[src/rtl/des_match_collector_pkg.sv]
// des_match_collector_pkg
//   Shared constants for the DES match collector: hash width, default tag
//   width, drop counter width and the saturating drop-count helper.
package des_match_collector_pkg;

  localparam int HASH_W        = 64;
  localparam int TAG_W_DEFAULT = 68;
  localparam int DROP_W        = 8;

  localparam logic [DROP_W-1:0] DROP_MAX = 8'd255;

  // Increment a drop count, holding at the maximum instead of wrapping.
  function automatic logic [DROP_W-1:0] drop_sat_inc(input logic [DROP_W-1:0] cnt);
    if (cnt == DROP_MAX) begin
      return DROP_MAX;
    end else begin
      return cnt + 8'd1;
    end
  endfunction

endpackage

[src/rtl/des_match_collector_if.sv]
// des_match_collector_if
//   Result-in / match-out bus of the collector.
//   in_valid/in_hash_l/in_hash_r/in_tag : DES pipeline result (no backpressure)
//   out_valid/out_tag/out_ready         : valid/ready stream of matched tags
//   master : pipeline + consumer side, slave : collector side
interface des_match_collector_if
  import des_match_collector_pkg::*;
#(
  parameter int TAG_W = TAG_W_DEFAULT
);

  logic                  in_valid;
  logic [HASH_W/2-1:0]   in_hash_l;
  logic [HASH_W/2-1:0]   in_hash_r;
  logic [TAG_W-1:0]      in_tag;
  logic                  out_valid;
  logic [TAG_W-1:0]      out_tag;
  logic                  out_ready;

  modport master (
    output in_valid, in_hash_l, in_hash_r, in_tag, out_ready,
    input  out_valid, out_tag
  );

  modport slave (
    input  in_valid, in_hash_l, in_hash_r, in_tag, out_ready,
    output out_valid, out_tag
  );

endinterface

[src/rtl/des_match_collector_match_fifo.sv]
// match_fifo
//   Synchronous FIFO of DEPTH (power of two) entries of width W.
//   push/din : write request; refused when full unless a pop happens too
//   pop      : read request; ignored when empty
//   dout     : head entry, read combinationally from storage
//   count    : occupancy 0..DEPTH, valid : count != 0, full : count == DEPTH
module match_fifo #(
  parameter int DEPTH = 8,
  parameter int W     = 68
) (
  input  logic                     clk,
  input  logic                     rst,
  input  logic                     push,
  input  logic [W-1:0]             din,
  input  logic                     pop,
  output logic [W-1:0]             dout,
  output logic [$clog2(DEPTH):0]   count,
  output logic                     valid,
  output logic                     full
);

  localparam int AW = $clog2(DEPTH);
  localparam logic [AW:0]   FULL_CNT = (AW+1)'(DEPTH);
  localparam logic [AW:0]   ONE_CNT  = (AW+1)'(1);
  localparam logic [AW-1:0] ONE_PTR  = AW'(1);

  logic [W-1:0]  mem_r [DEPTH];
  logic [AW-1:0] wr_ptr_r;
  logic [AW-1:0] rd_ptr_r;
  logic [AW:0]   count_r;
  logic [AW:0]   count_nxt_s;
  logic          valid_r;
  logic          full_s;
  logic          pop_ok_s;
  logic          push_ok_s;

  assign full_s    = (count_r == FULL_CNT);
  assign pop_ok_s  = pop & valid_r;
  // A pop in the same cycle frees the slot, so a full FIFO still accepts.
  assign push_ok_s = push & (~full_s | pop_ok_s);

  // Next occupancy from the accepted push/pop pair.
  always_comb begin
    count_nxt_s = count_r;
    case ({push_ok_s, pop_ok_s})
      2'b10:   count_nxt_s = count_r + ONE_CNT;
      2'b01:   count_nxt_s = count_r - ONE_CNT;
      default: count_nxt_s = count_r;
    endcase
  end

  // Pointers, occupancy and registered non-empty flag.
  always_ff @(posedge clk or posedge rst) begin
    if (rst) begin
      wr_ptr_r <= {AW{1'b0}};
      rd_ptr_r <= {AW{1'b0}};
      count_r  <= {(AW+1){1'b0}};
      valid_r  <= 1'b0;
    end else begin
      if (push_ok_s) begin
        wr_ptr_r <= wr_ptr_r + ONE_PTR;
      end
      if (pop_ok_s) begin
        rd_ptr_r <= rd_ptr_r + ONE_PTR;
      end
      count_r <= count_nxt_s;
      valid_r <= (count_nxt_s != {(AW+1){1'b0}});
    end
  end

  // Entry storage; contents are not reset.
  always_ff @(posedge clk) begin
    if (push_ok_s) begin
      mem_r[wr_ptr_r] <= din;
    end
  end

  assign dout  = mem_r[rd_ptr_r];
  assign count = count_r;
  assign valid = valid_r;
  assign full  = full_s;

endmodule

[src/rtl/des_match_collector.sv]
// des_match_collector
//   Compares each DES pipeline result against TARGET, queues the tags of
//   matching results and hands them out on a valid/ready stream.
//   clk, rst : clock, asynchronous active-high reset
//   bus      : result input and tag output (des_match_collector_if.slave)
//   target   : {L,R} hash to look for, quasi-static
//   clr      : synchronous clear of overflow and drop_cnt
//   count    : FIFO occupancy, overflow : sticky drop flag,
//   drop_cnt : dropped matches, saturating
module des_match_collector
  import des_match_collector_pkg::*;
#(
  parameter int DEPTH = 8,
  parameter int TAG_W = TAG_W_DEFAULT
) (
  input  logic                     clk,
  input  logic                     rst,
  des_match_collector_if.slave     bus,
  input  logic [HASH_W-1:0]        target,
  input  logic                     clr,
  output logic [$clog2(DEPTH):0]   count,
  output logic                     overflow,
  output logic [DROP_W-1:0]        drop_cnt
);

  logic              s1_valid_r;
  logic              s1_match_r;
  logic [TAG_W-1:0]  s1_tag_r;
  logic              match_s;
  logic              push_s;
  logic              pop_s;
  logic              drop_s;
  logic              fifo_valid_s;
  logic              fifo_full_s;
  logic              overflow_r;
  logic [DROP_W-1:0] drop_cnt_r;

  assign match_s = ({bus.in_hash_l, bus.in_hash_r} == target);

  // Stage 1: register the result qualifier, its tag and the compare outcome.
  always_ff @(posedge clk or posedge rst) begin
    if (rst) begin
      s1_valid_r <= 1'b0;
      s1_match_r <= 1'b0;
      s1_tag_r   <= {TAG_W{1'b0}};
    end else begin
      s1_valid_r <= bus.in_valid;
      s1_match_r <= match_s;
      s1_tag_r   <= bus.in_tag;
    end
  end

  assign push_s = s1_valid_r & s1_match_r;
  assign pop_s  = fifo_valid_s & bus.out_ready;
  // Lost only when full and the consumer does not free a slot this edge.
  assign drop_s = push_s & fifo_full_s & ~pop_s;

  match_fifo #(
    .DEPTH (DEPTH),
    .W     (TAG_W)
  ) u_fifo (
    .clk   (clk),
    .rst   (rst),
    .push  (push_s),
    .din   (s1_tag_r),
    .pop   (pop_s),
    .dout  (bus.out_tag),
    .count (count),
    .valid (fifo_valid_s),
    .full  (fifo_full_s)
  );

  // Sticky overflow and saturating drop count; a drop beats a clear.
  always_ff @(posedge clk or posedge rst) begin
    if (rst) begin
      overflow_r <= 1'b0;
      drop_cnt_r <= {DROP_W{1'b0}};
    end else if (drop_s) begin
      overflow_r <= 1'b1;
      drop_cnt_r <= clr ? {{(DROP_W-1){1'b0}}, 1'b1} : drop_sat_inc(drop_cnt_r);
    end else if (clr) begin
      overflow_r <= 1'b0;
      drop_cnt_r <= {DROP_W{1'b0}};
    end else begin
      overflow_r <= overflow_r;
      drop_cnt_r <= drop_cnt_r;
    end
  end

  assign bus.out_valid = fifo_valid_s;
  assign overflow      = overflow_r;
  assign drop_cnt      = drop_cnt_r;

endmodule

[src/flat_wrapper.sv]
// flat-port wrapper written by rule: the top's interface ports become plain ports
module des_match_collector_flat import des_match_collector_pkg::*;
#(
  parameter int DEPTH = 8,
  parameter int TAG_W = TAG_W_DEFAULT
)
  (clk, rst, target, clr, count, overflow, drop_cnt, bus_in_valid, bus_in_hash_l, bus_in_hash_r, bus_in_tag, bus_out_ready, bus_out_valid, bus_out_tag);
  des_match_collector_if #(.TAG_W(TAG_W)) bus_i ();
  input  logic clk;
  input  logic rst;
  input  logic [HASH_W-1:0] target;
  input  logic clr;
  output logic [$clog2(DEPTH):0] count;
  output logic overflow;
  output logic [DROP_W-1:0] drop_cnt;
  input wire logic [$bits(bus_i.in_valid)-1:0] bus_in_valid;
  input wire logic [$bits(bus_i.in_hash_l)-1:0] bus_in_hash_l;
  input wire logic [$bits(bus_i.in_hash_r)-1:0] bus_in_hash_r;
  input wire logic [$bits(bus_i.in_tag)-1:0] bus_in_tag;
  input wire logic [$bits(bus_i.out_ready)-1:0] bus_out_ready;
  output wire logic [$bits(bus_i.out_valid)-1:0] bus_out_valid;
  output wire logic [$bits(bus_i.out_tag)-1:0] bus_out_tag;
  assign bus_i.in_valid = bus_in_valid;
  assign bus_i.in_hash_l = bus_in_hash_l;
  assign bus_i.in_hash_r = bus_in_hash_r;
  assign bus_i.in_tag = bus_in_tag;
  assign bus_i.out_ready = bus_out_ready;
  assign bus_out_valid = bus_i.out_valid;
  assign bus_out_tag = bus_i.out_tag;
  des_match_collector #(.DEPTH(DEPTH), .TAG_W(TAG_W)) u_core (.clk(clk), .rst(rst), .bus(bus_i), .target(target), .clr(clr), .count(count), .overflow(overflow), .drop_cnt(drop_cnt));
endmodule
[config.mk]
export PLATFORM = ihp-sg13g2
export DESIGN_NAME = des_match_collector_flat
export DESIGN_NICKNAME = d
export VERILOG_FILES = /design/src/rtl/des_match_collector_pkg.sv /design/src/rtl/des_match_collector_if.sv /design/src/rtl/des_match_collector_match_fifo.sv /design/src/rtl/des_match_collector.sv /design/src/flat_wrapper.sv
export SDC_FILE = /design/constraint.sdc
export NUM_CORES = 1
export LEC_CHECK = 0
export CAP_MARGIN = 20
export CORE_MARGIN = 22
export CORE_UTILIZATION = 35
export DETAILED_ROUTE_END_ITERATION = 10
export DONT_BUFFER_PORTS = 1
export PLACE_DENSITY = 0.6
export SYNTH_ARGS = -nofsm -noshare
export SYNTH_HDL_FRONTEND = slang
export SYNTH_SLANG_ARGS = --single-unit
[constraint.sdc]
create_clock -name clk -period 2.15 [get_ports clk]
set_input_delay 0.215 -clock clk [delete_from_list [all_inputs] [get_ports clk]]
set_output_delay 0.215 -clock clk [all_outputs]
set_load 0.01 [all_outputs]
# --- Word-level counts from Yosys, hierarchy flattened ---
# Memories as Yosys holds them, arrays and structs flattened.
# Cells that the tools add are included.
op_classes:
  reduce_logical: 2
  addsub: 5
  n_eq_ne: 5
  bitwise: 9
  mux: 9
ops:
  columns: ["operator", "n"]
  rows:
  - ["64-bit equality test", 1]
  - ["8-bit 2-to-1 mux", 4]
  - ["8-bit by 1-bit adder with 8-bit output, second input constant", 1]
  - ["8-bit equality test, second input constant", 1]
  - ["4-bit one-hot mux with 2 select lines", 1]
  - ["3-bit by 1-bit adder with 3-bit output, second input constant", 2]
  - ["1-bit bitwise AND", 6]
  - ["4-bit by 1-bit adder with 4-bit output, second input constant", 1]
  - ["4-bit equality test, second input constant", 1]
  - ["1-bit 2-to-1 mux", 4]
  - ["4-bit nonzero test", 1]
  - ["4-bit by 1-bit subtractor with 4-bit output, second input constant", 1]
  - ["2-bit by 1-bit equality test with 1-bit output, second input constant", 1]
  - ["2-bit equality test, second input constant", 1]
  - ["1-bit inverter", 2]
  - ["2-bit nonzero test", 1]
  - ["1-bit OR", 1]
totals:
  ramBits: 544
  output_inout_bits: 82
  memories: 1
  regBits: 90
mem_list:
  columns: ["name", "words", "word_bits", "read_ports", "rd_ports_with_merged_regs", "wr", "line_no", "rtl"]
  rows:
  - ["u_core.u_fifo.mem_r", 8, 68, 1, 0, 1, "des_match_collector_match_fifo.sv:27", "logic [W-1:0] mem_r [DEPTH];"]

# --- Longest topological paths before layout ---
# Gate-level depths: netlist (run 1).
logic_depth:
  ltp_word: 7
  ltp_mapped: 10
  depth_no_buf: 5

# --- Modules after synthesis ---
# A second synthesis (run 1) with hierarchy kept.
hier_totals:
  hier_cells: 1749
  area_unflattened_um2: 52033.3
by_module_without_submodules:
  columns: ["module", "area_each_um2", "cells_each", "instances"]
  rows:
  - ["match_fifo", 46597.4, 1540, 1]
  - ["des_match_collector", 5435.9, 209, 1]

# --- Worst setup path after synthesis (run 1) ---
# OpenSTA, ideal clock, no wires.
synth_path:
  kind: "reg2out"
  startpoint: "register u_core.u_fifo.rd_ptr_r[0]"
  endpoint: "output bus_out_tag[48]"
  setup_slack_ns: 0.811
  arrival_ns: 1.124
  required_ns: 1.935
  stages_incl_launch_ff: 6
  cell_sequence: "dfrbpq_1 > buf_2 > buf_2 > buf_1 > mux4_1 > mux2_1"
synth_between:
  elab_chain_len: 1
synth_lines:
  columns: ["item", "line_no", "rtl"]
  rows:
  - ["from (decl)", "des_match_collector_match_fifo.sv:29", "logic [AW-1:0] rd_ptr_r;"]
  - ["from (signal assigned)", "des_match_collector_match_fifo.sv:56", "rd_ptr_r <= {AW{1'b0}};"]
  - ["from (signal assigned)", "des_match_collector_match_fifo.sv:64", "rd_ptr_r <= rd_ptr_r + ONE_PTR;"]
  - ["memory read 8 x 68 bit", null, null]
  - ["to (decl)", "flat_wrapper.sv:22", "output wire logic [$bits(bus_i.out_tag)-1:0] bus_out_tag;"]
# Every way passes these cells.

# --- Worst setup path after layout (run 1) ---
layout_path:
  startpoint: "register u_core.u_fifo.rd_ptr_r[0]"
  endpoint: "output bus_out_tag[44]"
# Same word-level chain as after synthesis.

==> results of run 1 <==
-- cell usage after synthesis --
master	n
sg13g2_a21oi_1	6
sg13g2_nand2_1	9
sg13g2_or3_1	1
sg13g2_nand2b_1	2
sg13g2_and2_1	3
sg13g2_dfrbpq_1	634
sg13g2_buf_8	22
sg13g2_nand2_2	1
sg13g2_buf_16	3
sg13g2_xor2_1	64
sg13g2_nor3_2	1
sg13g2_inv_1	9
sg13g2_nor2_2	2
sg13g2_nor3_1	4
sg13g2_nor2b_1	2
sg13g2_xnor2_1	10
sg13g2_nor2_1	2
sg13g2_and3_1	3
sg13g2_a22oi_1	2
sg13g2_tiehi	1
sg13g2_o21ai_1	2
sg13g2_mux2_1	612
sg13g2_buf_1	108
sg13g2_nand4_1	7
sg13g2_and3_2	2
sg13g2_buf_2	31
sg13g2_nand3_1	6
sg13g2_nor4_1	18
sg13g2_buf_4	25
sg13g2_mux4_1	136
sg13g2_and4_1	3
sg13g2_a221oi_1	3
sg13g2_a21oi_2	1
sg13g2_or4_1	4
-- power by group through the flow --
stage / logic (mW) / clock network (mW) / registers [mW]
finish: 0.299 / 10.1 / 16.1
global route: 0.337 / 10.7 / 16.1
CTS: 0.283 / 10.3 / 16.1
detailed placement: 0.199 / 0 / 16.2
global placement: 0.194 / 0 / 16.2
floorplan: 0.239 / 0 / 16.1
-- worst max-delay path, cell delays in order, from the launching register on --
cell and delay, ps:
sg13g2_dfrbpq_1 270, sg13g2_buf_1 290, sg13g2_buf_2 300, sg13g2_mux4_1 320, sg13g2_mux2_1 170
-- layout make-up --
class                           count  area (um2)  share of cell area, %
Inverter                            9        49.0                 0.0806
Multi-Input combinational cell    906       18200                   30.0
Sequential cell                   634       31100                   51.1
Timing Repair Buffer              256        3020                   4.97
Clock buffer                       98        4450                   7.32
Tie cell                          544        3950                   6.50
-- state kept, by name, summed over array words and instances (netlist names) --
| register | flops |
|---|---|
| u_core.s1_tag_r | 68 |
| u_core.overflow | 1 |
| u_core.u_fifo.wr_ptr_r | 3 |
| u_core.s1_match_r | 1 |
| u_core.s1_valid_r | 1 |
| u_core.drop_cnt | 8 |
| u_core.u_fifo.rd_ptr_r | 3 |
| u_core.u_fifo.valid | 1 |
| u_core.u_fifo.count | 4 |
| u_core.u_fifo.mem_r | 544 |
-- layer usage --
layer / vias to the layer above / GRT usage (%)
Metal1: 7883 / -
Metal2: 6874 / 15.6
Metal3: 99 / 11.6
Metal4: 0 / 0.0503
Metal5: - / 0
-- what timing repair did --
| action | in CTS | in global routing |
|---|---|---|
| endpoints found under the setup margin | 0 | 0 |
| setup buffers | 0 | 0 |
| hold buffers | 71 | 0 |
| hold endpoints to repair | 77 | 0 |
-- path summary, 6_finish.rpt --
| kind | startpoint | to | cells after the start |
|---|---|---|---|
| max reg2reg | u_core.u_fifo.valid | u_core.u_fifo.mem_r[6][20] | 7 |
| max | u_core.u_fifo.rd_ptr_r[0] | bus_out_tag[44] | 4 |
| max in group asynchronous | rst | u_core.s1_tag_r[63] | 5 |
| min in group asynchronous | rst | u_core.s1_tag_r[32] | 2 |
| min reg2reg | u_core.u_fifo.mem_r[5][38] | u_core.u_fifo.mem_r[5][38] | 1 |
| min | bus_out_ready | u_core.u_fifo.rd_ptr_r[0] | 2 |
-- through the flow --
stage / area [um2] / cells / setup WS (ps)
2_1_floorplan: 55400 / 2282 / 172
3_3_place_gp: 55200 / 2278 / 319
3_5_place_dp: 55200 / 2278 / 319
4_1_cts: 60800 / 2447 / 142
5_1_grt: 60800 / 2447 / 27.1
6_report: 60800 / 2447 / 242
-- layout by cell type, fill, tap and decap left out, types with 3 or more instances in the layout --
cell and instances:
sg13g2_a21oi_1 6, sg13g2_a221oi_1 3, sg13g2_and2_1 3, sg13g2_and3_1 3, sg13g2_and4_1 3, sg13g2_buf_1 108, sg13g2_buf_16 98, sg13g2_buf_2 44
sg13g2_buf_4 11, sg13g2_buf_8 22, sg13g2_dfrbpq_1 634, sg13g2_dlygate4sd3_1 71, sg13g2_inv_1 9, sg13g2_mux2_1 612, sg13g2_mux4_1 136, sg13g2_nand2_1 9
sg13g2_nand3_1 6, sg13g2_nand4_1 7, sg13g2_nor3_1 4, sg13g2_nor4_1 18, sg13g2_or4_1 4, sg13g2_tiehi 544, sg13g2_xnor2_1 10, sg13g2_xor2_1 64
-- cell families after synthesis --
kind of cell / share of synthesized area (%)
AO/OA/AOI/OAI: 0.296
XOR/XNOR: 2.09
buffers and inverters: 4.14
flip-flops: 60.4
multiplexers: 31.7
other: 0.0141
AND/OR/NAND/NOR: 1.42
==> out/results.ini, run 1 <==
[global_routing]
total_routing_resource_utilization_after_global_routing_pct = 6.71
gr_ovfl_total = 0
first_global_vias = 17200
grt_antenna_before_repair = 1
global_route_wire_length_before_repair_mm = 140
grt_start_max_net_pins = 17

[power]
share_seq_of_total_power_pct = 60.7
power.share.combinational_pct = 1.1
power_leakage_nw = 5780
power_switching_share_pct = 14.2
irDropWorstVdd_uv = 9040
internal_power_mw = 22.7
pwr_density_cell_nw_per_um2 = 436
fin_total_pwr_mw = 26.5
clock_power_share_pct = 38.2
netSwitchingPower_mw = 3.77

[setup_path]
arrival_ps = 1690
critical_path_required_ps = 1930
ff_to_ff_setup_slack_ps = 350
path_max_fanout = 8
end_kind = output pin
start_kind = flip-flop
critical_path_class = reg2out

[layout]
diodes = 0
syn2layout_area_growth_pct = 18.1
post_route_cells_drive_above_1_share_pct = 7.44
fill_cells = 8208
nNetsFinal = 2649
finalCoreUtilization_pct = 41.6

[synth]
synth_area_per_cell_um2 = 29.6
synthDominantCellAreaShare_pct = 60.4
post_synth_main_area_contributors = sg13g2_dfrbpq_1 60%, sg13g2_mux2_1 22%, sg13g2_mux4_1 10%
synth_cells = 1739
synth-warning-count = 1
post_synthesis_register_bit_count = 634
yosysUniqueCellTypes = 34
synth_area_um2 = 51400
synth_sequential_area_ratio_pct = 60.4
yosysTopAreaCell = sg13g2_dfrbpq_1

[worst_hold_path]
hp_class = in2reg

[clock_network]
tritoncts.num_buffers = 97
worstSkewPairLatency_ps = 340
cts-resized-gates = 0
post_cts_clock_slew_at_the_launch_and_capture_registers_of_the_worst_setup_and_hold_paths_ps = 20
clock_sink_count = 634
clk_root_buffer_cell = sg13g2_buf_16
clock_tree.htree_level_count = 4
cts_tree = built
clk_path_buf_depth = 3

[drt]
top_layer_used = Metal4
metal4RoutedLength_um = 814
postRouteWirelength_mm = 94.5
route.metal3.wl_mm = 44.6
route.detailed.vias_per_inst = 6.07
vias = 14900
drtIter0Drc = 517
route.detailed.wl_per_inst_um = 38.6
drt_pre_antenna_iters = 4
detail_route.wirelength.metal2_mm = 49.1
drc_markers = 0
ant_nets = 0

[sta]
clock_skew_ps = 9.08
final_hold_viol_count = 0
max_fanout_violation_count = 1
timing.max_slew.rel_slack_pct = 83.9
timing.final.setup_violations = 0
fin_hold_ws_ps = 94.3
tightestPinTransition_ps = 404
final_min_period_over_clock_period_pct = 88.7
final-max-slew-violation-count = 0
final_period_minus_worst_setup_slack_ps = 1910
setup_tns_ps = 0
max_freq_mhz = 524
rsz0062_at_grt = no

[die]
std_cell_rows = 101
tap_count = 0
core_um2 = 146000
die_width_um = 427
die_h_um = 427
floorplan.io_pins = 283
initial_utilization_pct = 35.2
fp.dieArea_um2 = 183000

[outcome]
outcome = finished with violations
failed_checks = max-fanout violations

[run]
drv_cap = 0

[placement]
gp_routability_congestion = 0.634
numPortBuffers = 0
detailedPlacementHpwl_mm = 70.2

(Power assumes the default switching activity.)
==> run 2: changes to the inputs <==
--- a/config.mk
+++ b/config.mk
@@ -13,4 +13,5 @@
 export PLACE_DENSITY = 0.6
 export SYNTH_ARGS = -nofsm -noshare
 export SYNTH_HDL_FRONTEND = slang
+export SYNTH_HIERARCHICAL = 1
 export SYNTH_SLANG_ARGS = --single-unit
==> out/results.ini, run 2 <==
[layout]
syn2layout_area_growth_pct = 17.1  ; was 18.1%
register_with_the_most_flip_flops = u_core/u_fifo/mem_r  ; was u_core.u_fifo.mem_r
multi_input_comb_area_um2 = 18300  ; was 18200 um2
fill_cells = 8252  ; was 8208
max_ffs_per_register = 544  ; unchanged
top_library_cells_by_usage_in_the_layout_fill_and_taps_aside = 634 x sg13g2_dfrbpq_1, 612 x sg13g2_mux2_1, 544 x sg13g2_tiehi  ; unchanged
seqCellArea_um2 = 31100  ; unchanged
mostFrequentLayoutCell = sg13g2_dfrbpq_1  ; unchanged
nNetsFinal = 2667  ; was 2649
post_route_cells_drive_above_1_share_pct = 8.07  ; was 7.44%
diodes = 0  ; unchanged

[clock_network]
clk_path_buf_depth = 3  ; unchanged
clk_root_buffer_cell = sg13g2_buf_16  ; unchanged
clock_sink_count = 634  ; unchanged
tritoncts.num_buffers = 97  ; unchanged
post_cts_clock_slew_at_the_launch_and_capture_registers_of_the_worst_setup_and_hold_paths_ps = 30  ; was 20 ps
cts_tree = built  ; unchanged
clock_tree.htree_level_count = 4  ; unchanged
worstSkewPairLatency_ps = 350  ; was 340 ps

[global_routing]
gr_ovfl_total = 0  ; unchanged
grt_start_max_net_pins = 17  ; unchanged
global_route_wire_length_before_repair_mm = 143  ; was 140 mm
first_global_vias = 17100  ; was 17200
total_routing_resource_utilization_after_global_routing_pct = 6.88  ; was 6.71%
grt_antenna_before_repair = 0  ; was 1

[synth]
synth_sequential_area_ratio_pct = 59.7  ; was 60.4%
synth_area_um2 = 52000  ; was 51400 um2
post_synth_main_area_contributors = sg13g2_dfrbpq_1 60%, sg13g2_mux2_1 21%, sg13g2_mux4_1 10%  ; was sg13g2_dfrbpq_1 60%, sg13g2_mux2_1 22%, sg13g2_mux4_1 10%
most_numerous_cell_types_in_the_synthesized_netlist = 634 x sg13g2_dfrbpq_1, 612 x sg13g2_mux2_1, 136 x sg13g2_mux4_1  ; unchanged
synth-warning-count = 5  ; was 1
post-synth-top-count-cell = sg13g2_dfrbpq_1  ; unchanged
synthDominantCellAreaShare_pct = 59.7  ; was 60.4%
synth-main-ff-cell = sg13g2_dfrbpq_1  ; unchanged
post_synthesis_register_bit_count = 634  ; unchanged
yosysUniqueCellTypes = 35  ; was 34
synth_area_per_cell_um2 = 29.8  ; was 29.6 um2
yosysTopAreaCell = sg13g2_dfrbpq_1  ; unchanged
synth_cells = 1749  ; was 1739

[die]
fp.dieArea_um2 = 185000  ; was 183000 um2
initial_utilization_pct = 35.4  ; was 35.2%
die_h_um = 430  ; was 427 um
floorplan.io_pins = 283  ; unchanged
std_cell_rows = 101  ; unchanged
tap_count = 0  ; unchanged
die_width_um = 430  ; was 427 um
core_um2 = 147000  ; was 146000 um2

[setup_path]
critical_path_class = reg2reg  ; was reg2out
start_kind = flip-flop  ; unchanged
path_max_fanout = 8  ; unchanged
arrival_ps = 2220  ; was 1690 ps
critical_path_required_ps = 2380  ; was 1930 ps
end_kind = flip-flop  ; was output pin

[drt]
route.detailed.wl_per_inst_um = 39.8  ; was 38.6 um
ant_nets = 0  ; unchanged
drt_pre_antenna_iters = 4  ; unchanged
postRouteWirelength_mm = 98.2  ; was 94.5 mm
vias = 15000  ; was 14900
drc_markers = 0  ; unchanged
drtIter0Drc = 498  ; was 517
route.detailed.vias_per_inst = 6.09  ; was 6.07

[sta]
timing.final.setup_violations = 0  ; unchanged
final_period_minus_worst_setup_slack_ps = 1990  ; was 1910 ps
timing.max_slew.rel_slack_pct = 78.5  ; was 83.9%
fin_hold_ws_ps = 107  ; was 94.3 ps
clock_skew_ps = 24.6  ; was 9.08 ps
tightestPinTransition_ps = 538  ; was 404 ps
setup_tns_ps = 0  ; unchanged
max_fanout_violation_count = 1  ; unchanged
final_hold_viol_count = 0  ; unchanged
max_freq_mhz = 502  ; was 524 MHz
final_min_period_over_clock_period_pct = 92.7  ; was 88.7%
rsz0062_at_grt = no  ; unchanged
final-max-slew-violation-count = 0  ; unchanged
finalWorstSetupSlack_ps = 157  ; was 242 ps

[run]
drv_cap = 0  ; unchanged

[power]
power_leakage_nw = 5840  ; was 5780 nW
irDropWorstVdd_uv = 7230  ; was 9040 uV
pwr_density_cell_nw_per_um2 = 515  ; was 436 nW/um2

[placement]
gp_routability_congestion = 0.502  ; was 0.634
numPortBuffers = 0  ; unchanged
detailedPlacementHpwl_mm = 73.0  ; was 70.2 mm
pre_cts_slack_ps = 106  ; was 319 ps

[worst_hold_path]
hp_class = in2reg  ; unchanged

[outcome]
failed_checks = max-fanout violations  ; unchanged
outcome = finished with violations  ; unchanged

## run 2: power by group
part           internal (mW)  total [mW]  switching [mW]
Clock                   6.62        10.1            3.49
Combinational           3.32        4.94            1.61
Sequential              16.1        16.3           0.239
Total                   26.0        31.4            5.34
## run 2: routing by layer
layer | vias to the layer above | wire (um) | GRT usage [%] | share of wire (%)
Metal3 | 70 | 45200 | 11.5 | 46
Metal2 | 7013 | 52500 | 16.4 | 53
Metal4 | 4 | 441 | 0 | 0.45
Metal5 | - | 24 | 0 | 0.024
Metal1 | 7921 | - | - | -
## run 2: logic make-up after synthesis
kind of cell           after synthesis  synth area share, %
AO/OA/AOI/OAI                       16                0.310
flip-flops                         634                 59.7
other                                1               0.0139
multiplexers                       748                 31.3
XOR/XNOR                            74                 2.06
AND/OR/NAND/NOR                     81                 1.59
buffers and inverters              195                 5.04
## run 2: final timing paths
check                      slack [ps]                       start  cells past startpoint                          to
max                               160         u_core/u_fifo/valid                      7  u_core/u_fifo/mem_r[5][24]
min                               110                  target[25]                      4           u_core/s1_match_r
max reg2reg                       160         u_core/u_fifo/valid                      7  u_core/u_fifo/mem_r[5][24]
min reg2reg                       310  u_core/u_fifo/mem_r[5][52]                      1  u_core/u_fifo/mem_r[5][52]
max in group asynchronous        1280                         rst                      4         u_core/s1_tag_r[15]
min in group asynchronous         140                         rst                      1         u_core/u_fifo/valid
## run 2: cell type report
class | count | share of cell area (%)
repair buffers | 259 | 5.03
tie cells | 544 | 6.48
inverters | 11 | 0.101
multi-input cells | 919 | 30.1
clock buffers | 98 | 7.30
flip-flops and latches | 634 | 51.0
## run 2: through the flow
step	power (mW)	utilization, %	cell area [um2]	instances
floorplan	20.5	-	56000	2292
CTS	31.6	41.4	60900	2464
global route	32.2	41.4	60900	2465
finish	31.4	41.4	60900	2465
detailed placement	21.4	37.6	55300	2296
global placement	21.3	37.6	55300	2295
## run 2: what timing repair did
action | CTS | global route
setup buffers | 0 | 0
hold buffers | 70 | 0
endpoints found under the setup margin | 0 | 4
endpoints found under the hold margin | 78 | 0
gates resized for setup | 0 | 1
## run 2: critical path, cell delays in order, from the launching register on
cell and delay [ps]:
sg13g2_dfrbpq_1 250, sg13g2_and2_1 130, sg13g2_nand2_2 70, sg13g2_nand4_1 450
sg13g2_nand4_1 390, sg13g2_buf_2 240, sg13g2_buf_2 170, sg13g2_mux2_1 180
==> run 3: changes to the inputs <==
--- a/config.mk
+++ b/config.mk
@@ -7,10 +7,10 @@
 export LEC_CHECK = 0
 export CAP_MARGIN = 20
 export CORE_MARGIN = 22
-export CORE_UTILIZATION = 35
+export CORE_UTILIZATION = 38
 export DETAILED_ROUTE_END_ITERATION = 10
 export DONT_BUFFER_PORTS = 1
-export PLACE_DENSITY = 0.6
+export PLACE_DENSITY = 0.63
 export SYNTH_ARGS = -nofsm -noshare
 export SYNTH_HDL_FRONTEND = slang
 export SYNTH_HIERARCHICAL = 1
==> out/results.ini, run 3 (synthesis results as in run 2) <==
[outcome]
outcome = finished with violations  ; unchanged
failed_checks = max-fanout violations  ; unchanged

[placement]
pre_cts_slack_ps = 227  ; was 106 ps
gp_routability_congestion = 0.497  ; was 0.502
detailedPlacementHpwl_mm = 71.1  ; was 73.0 mm
numPortBuffers = 0  ; unchanged
placedInstanceArea_um2 = 55200  ; was 55300 um2

[drt]
route.detailed.vias_per_inst = 6.07  ; was 6.09
detail_route.wirelength.metal2_mm = 51.2  ; was 52.5 mm
postRouteWirelength_mm = 95.4  ; was 98.2 mm
drc_markers = 0  ; unchanged
route.metal3.wl_mm = 43.2  ; was 45.2 mm
drtIter0Drc = 691  ; was 498
drt_pre_antenna_iters = 6  ; was 4
ant_nets = 0  ; unchanged
vias = 15000  ; about the same
metal4RoutedLength_um = 895  ; was 441 um
route.detailed.wl_per_inst_um = 38.6  ; was 39.8 um

[sta]
finalWorstSetupSlack_ps = 284  ; was 157 ps
rsz0062_at_grt = no  ; unchanged
clock_skew_ps = 19.4  ; was 24.6 ps
final_min_period_over_clock_period_pct = 86.8  ; was 92.7%
tightestPinTransition_ps = 355  ; was 538 ps
final_hold_viol_count = 0  ; unchanged
timing.max_slew.rel_slack_pct = 85.8  ; was 78.5%
fin_hold_ws_ps = 115  ; was 107 ps
final_period_minus_worst_setup_slack_ps = 1870  ; was 1990 ps
timing.final.setup_violations = 0  ; unchanged
max_fanout_violation_count = 1  ; unchanged
final-max-slew-violation-count = 0  ; unchanged
setup_tns_ps = 0  ; unchanged
max_freq_mhz = 536  ; was 502 MHz

[clock_network]
clock_sink_count = 634  ; unchanged
clock_tree.htree_level_count = 4  ; unchanged
tritoncts.num_buffers = 97  ; unchanged
clk_root_buffer_cell = sg13g2_buf_16  ; unchanged
worstSkewPairLatency_ps = 340  ; was 350 ps
clk_path_buf_depth = 3  ; unchanged
post_cts_clock_slew_at_the_launch_and_capture_registers_of_the_worst_setup_and_hold_paths_ps = 20  ; was 30 ps
cts_tree = built  ; unchanged

[power]
netSwitchingPower_mw = 5.27  ; was 5.34 mW
clock_power_share_pct = 32.2  ; about the same
power.share.combinational_pct = 15.4  ; was 15.7%
power_switching_share_pct = 16.8  ; was 17.0%
share_seq_of_total_power_pct = 52.4  ; was 52.1%
irDropWorstVdd_uv = 7330  ; was 7230 uV
fin_total_pwr_mw = 31.3  ; was 31.4 mW
internal_power_mw = 26.0  ; about the same
pwr_density_cell_nw_per_um2 = 514  ; was 515 nW/um2
power_leakage_nw = 5110  ; was 5840 nW

[setup_path]
critical_path_class = reg2reg  ; unchanged
start_kind = flip-flop  ; unchanged
ff_to_ff_setup_slack_ps = 280  ; was 160 ps
arrival_ps = 2080  ; was 2220 ps
regToRegEndpoint = u_core/u_fifo/mem_r[0][56]  ; was u_core/u_fifo/mem_r[5][24]
path_max_fanout = 8  ; unchanged
ff2ff_path_depth = 9  ; was 7
critical_path_required_ps = 2370  ; was 2380 ps
r2r_start = u_core/u_fifo/valid  ; unchanged
end_kind = flip-flop  ; unchanged

[die]
fp.dieArea_um2 = 171000  ; was 185000 um2
floorplan.io_pins = 283  ; unchanged
die_width_um = 414  ; was 430 um
core_um2 = 136000  ; was 147000 um2
std_cell_rows = 97  ; was 101
initial_utilization_pct = 38.4  ; was 35.4%
tap_count = 0  ; unchanged
die_h_um = 414  ; was 430 um

[global_routing]
gr_ovfl_total = 0  ; unchanged
global_route_wire_length_before_repair_mm = 140  ; was 143 mm
first_global_vias = 16900  ; was 17100
grt_antenna_before_repair = 0  ; unchanged
total_routing_resource_utilization_after_global_routing_pct = 7.23  ; was 6.88%
grt_start_max_net_pins = 17  ; unchanged

[worst_hold_path]
hp_class = in2reg  ; unchanged
min_delay_path_depth = 4  ; unchanged
min_from = target[50]  ; was target[25]
worstHoldEndpoint = u_core/s1_match_r  ; unchanged

[layout]
post-route-cell-area_um2 = 60800  ; was 60900 um2
nNetsFinal = 2670  ; was 2667
syn2layout_area_growth_pct = 16.9  ; was 17.1%
max_ffs_per_register = 544  ; unchanged
diodes = 0  ; unchanged
mostFrequentLayoutCell = sg13g2_dfrbpq_1  ; unchanged
register_with_the_most_flip_flops = u_core/u_fifo/mem_r  ; unchanged
top_library_cells_by_usage_in_the_layout_fill_and_taps_aside = 633 x sg13g2_dfrbpq_1, 612 x sg13g2_mux2_1, 544 x sg13g2_tiehi  ; was 634 x sg13g2_dfrbpq_1, 612 x sg13g2_mux2_1, 544 x sg13g2_tiehi
post_route_cells_drive_above_1_share_pct = 7.46  ; was 8.07%

[run]
drv_cap = 0  ; unchanged

[run 3: routing by layer]
metal,track usage (%),vias up,share of wire (%)
Metal1,-,7942,-
Metal2,17.4,6908,54
Metal3,12.0,121,45
Metal4,0.0342,0,0.94
Metal5,0,-,0
[run 3: area by class of cell]
class / instances / area (um2)
fill: 7394 / 74700
sequential: 634 / 31100
multi-input combinational: 919 / 18300
clock buffer: 98 / 4450
tie: 544 / 3950
timing repair buffer: 262 / 2960
inverter: 11 / 61.7
[run 3: power groups by stage]
stage	combinational [mW]	sequential [mW]	clock, mW
3_5_place_dp	4.76	16.5	0
4_1_cts	4.84	16.4	10.2
6_report	4.82	16.4	10.1
5_1_grt	5.02	16.4	10.6
3_3_place_gp	4.75	16.5	0
2_1_floorplan	4.19	16.3	0
[run 3: stage by stage]
stage          util (%)  cells
4_1_cts            44.9   2467
3_3_place_gp       40.7   2298
3_5_place_dp       40.7   2298
5_1_grt            44.9   2468
2_1_floorplan         -   2292
6_report           44.9   2468
[run 3: worst max-delay path by stage]
stage                                  to  depth (start not counted)  slack [ps]                       from
5_1_grt                   bus_out_tag[11]                          5         100  u_core/u_fifo/rd_ptr_r[1]
4_1_cts                   bus_out_tag[17]                          4         130  u_core/u_fifo/rd_ptr_r[0]
3_5_place_dp   u_core/u_fifo/mem_r[0][56]                          9         230        u_core/u_fifo/valid
6_report       u_core/u_fifo/mem_r[0][56]                          9         280        u_core/u_fifo/valid
2_1_floorplan          u_core/drop_cnt[0]                          1         360                        rst
3_3_place_gp   u_core/u_fifo/mem_r[0][49]                          9         290        u_core/u_fifo/valid
[run 3: critical path, stage by stage (launching register included)]
cell	delay [ps]
sg13g2_dfrbpq_1	250
sg13g2_and2_1	150
sg13g2_nand2_2	100
sg13g2_nand4_1	120
sg13g2_buf_2	150
sg13g2_buf_1	120
sg13g2_and3_2	290
sg13g2_buf_4	200
sg13g2_buf_2	180
sg13g2_mux2_1	190
[run 3: timing repair]
item                                    4_1_cts  5_1_grt
hold buffers                                 71        0
resized for setup                             1        0
setup buffers                                 0        0
hold endpoints to repair                     81        0
endpoints found under the setup margin       16        0
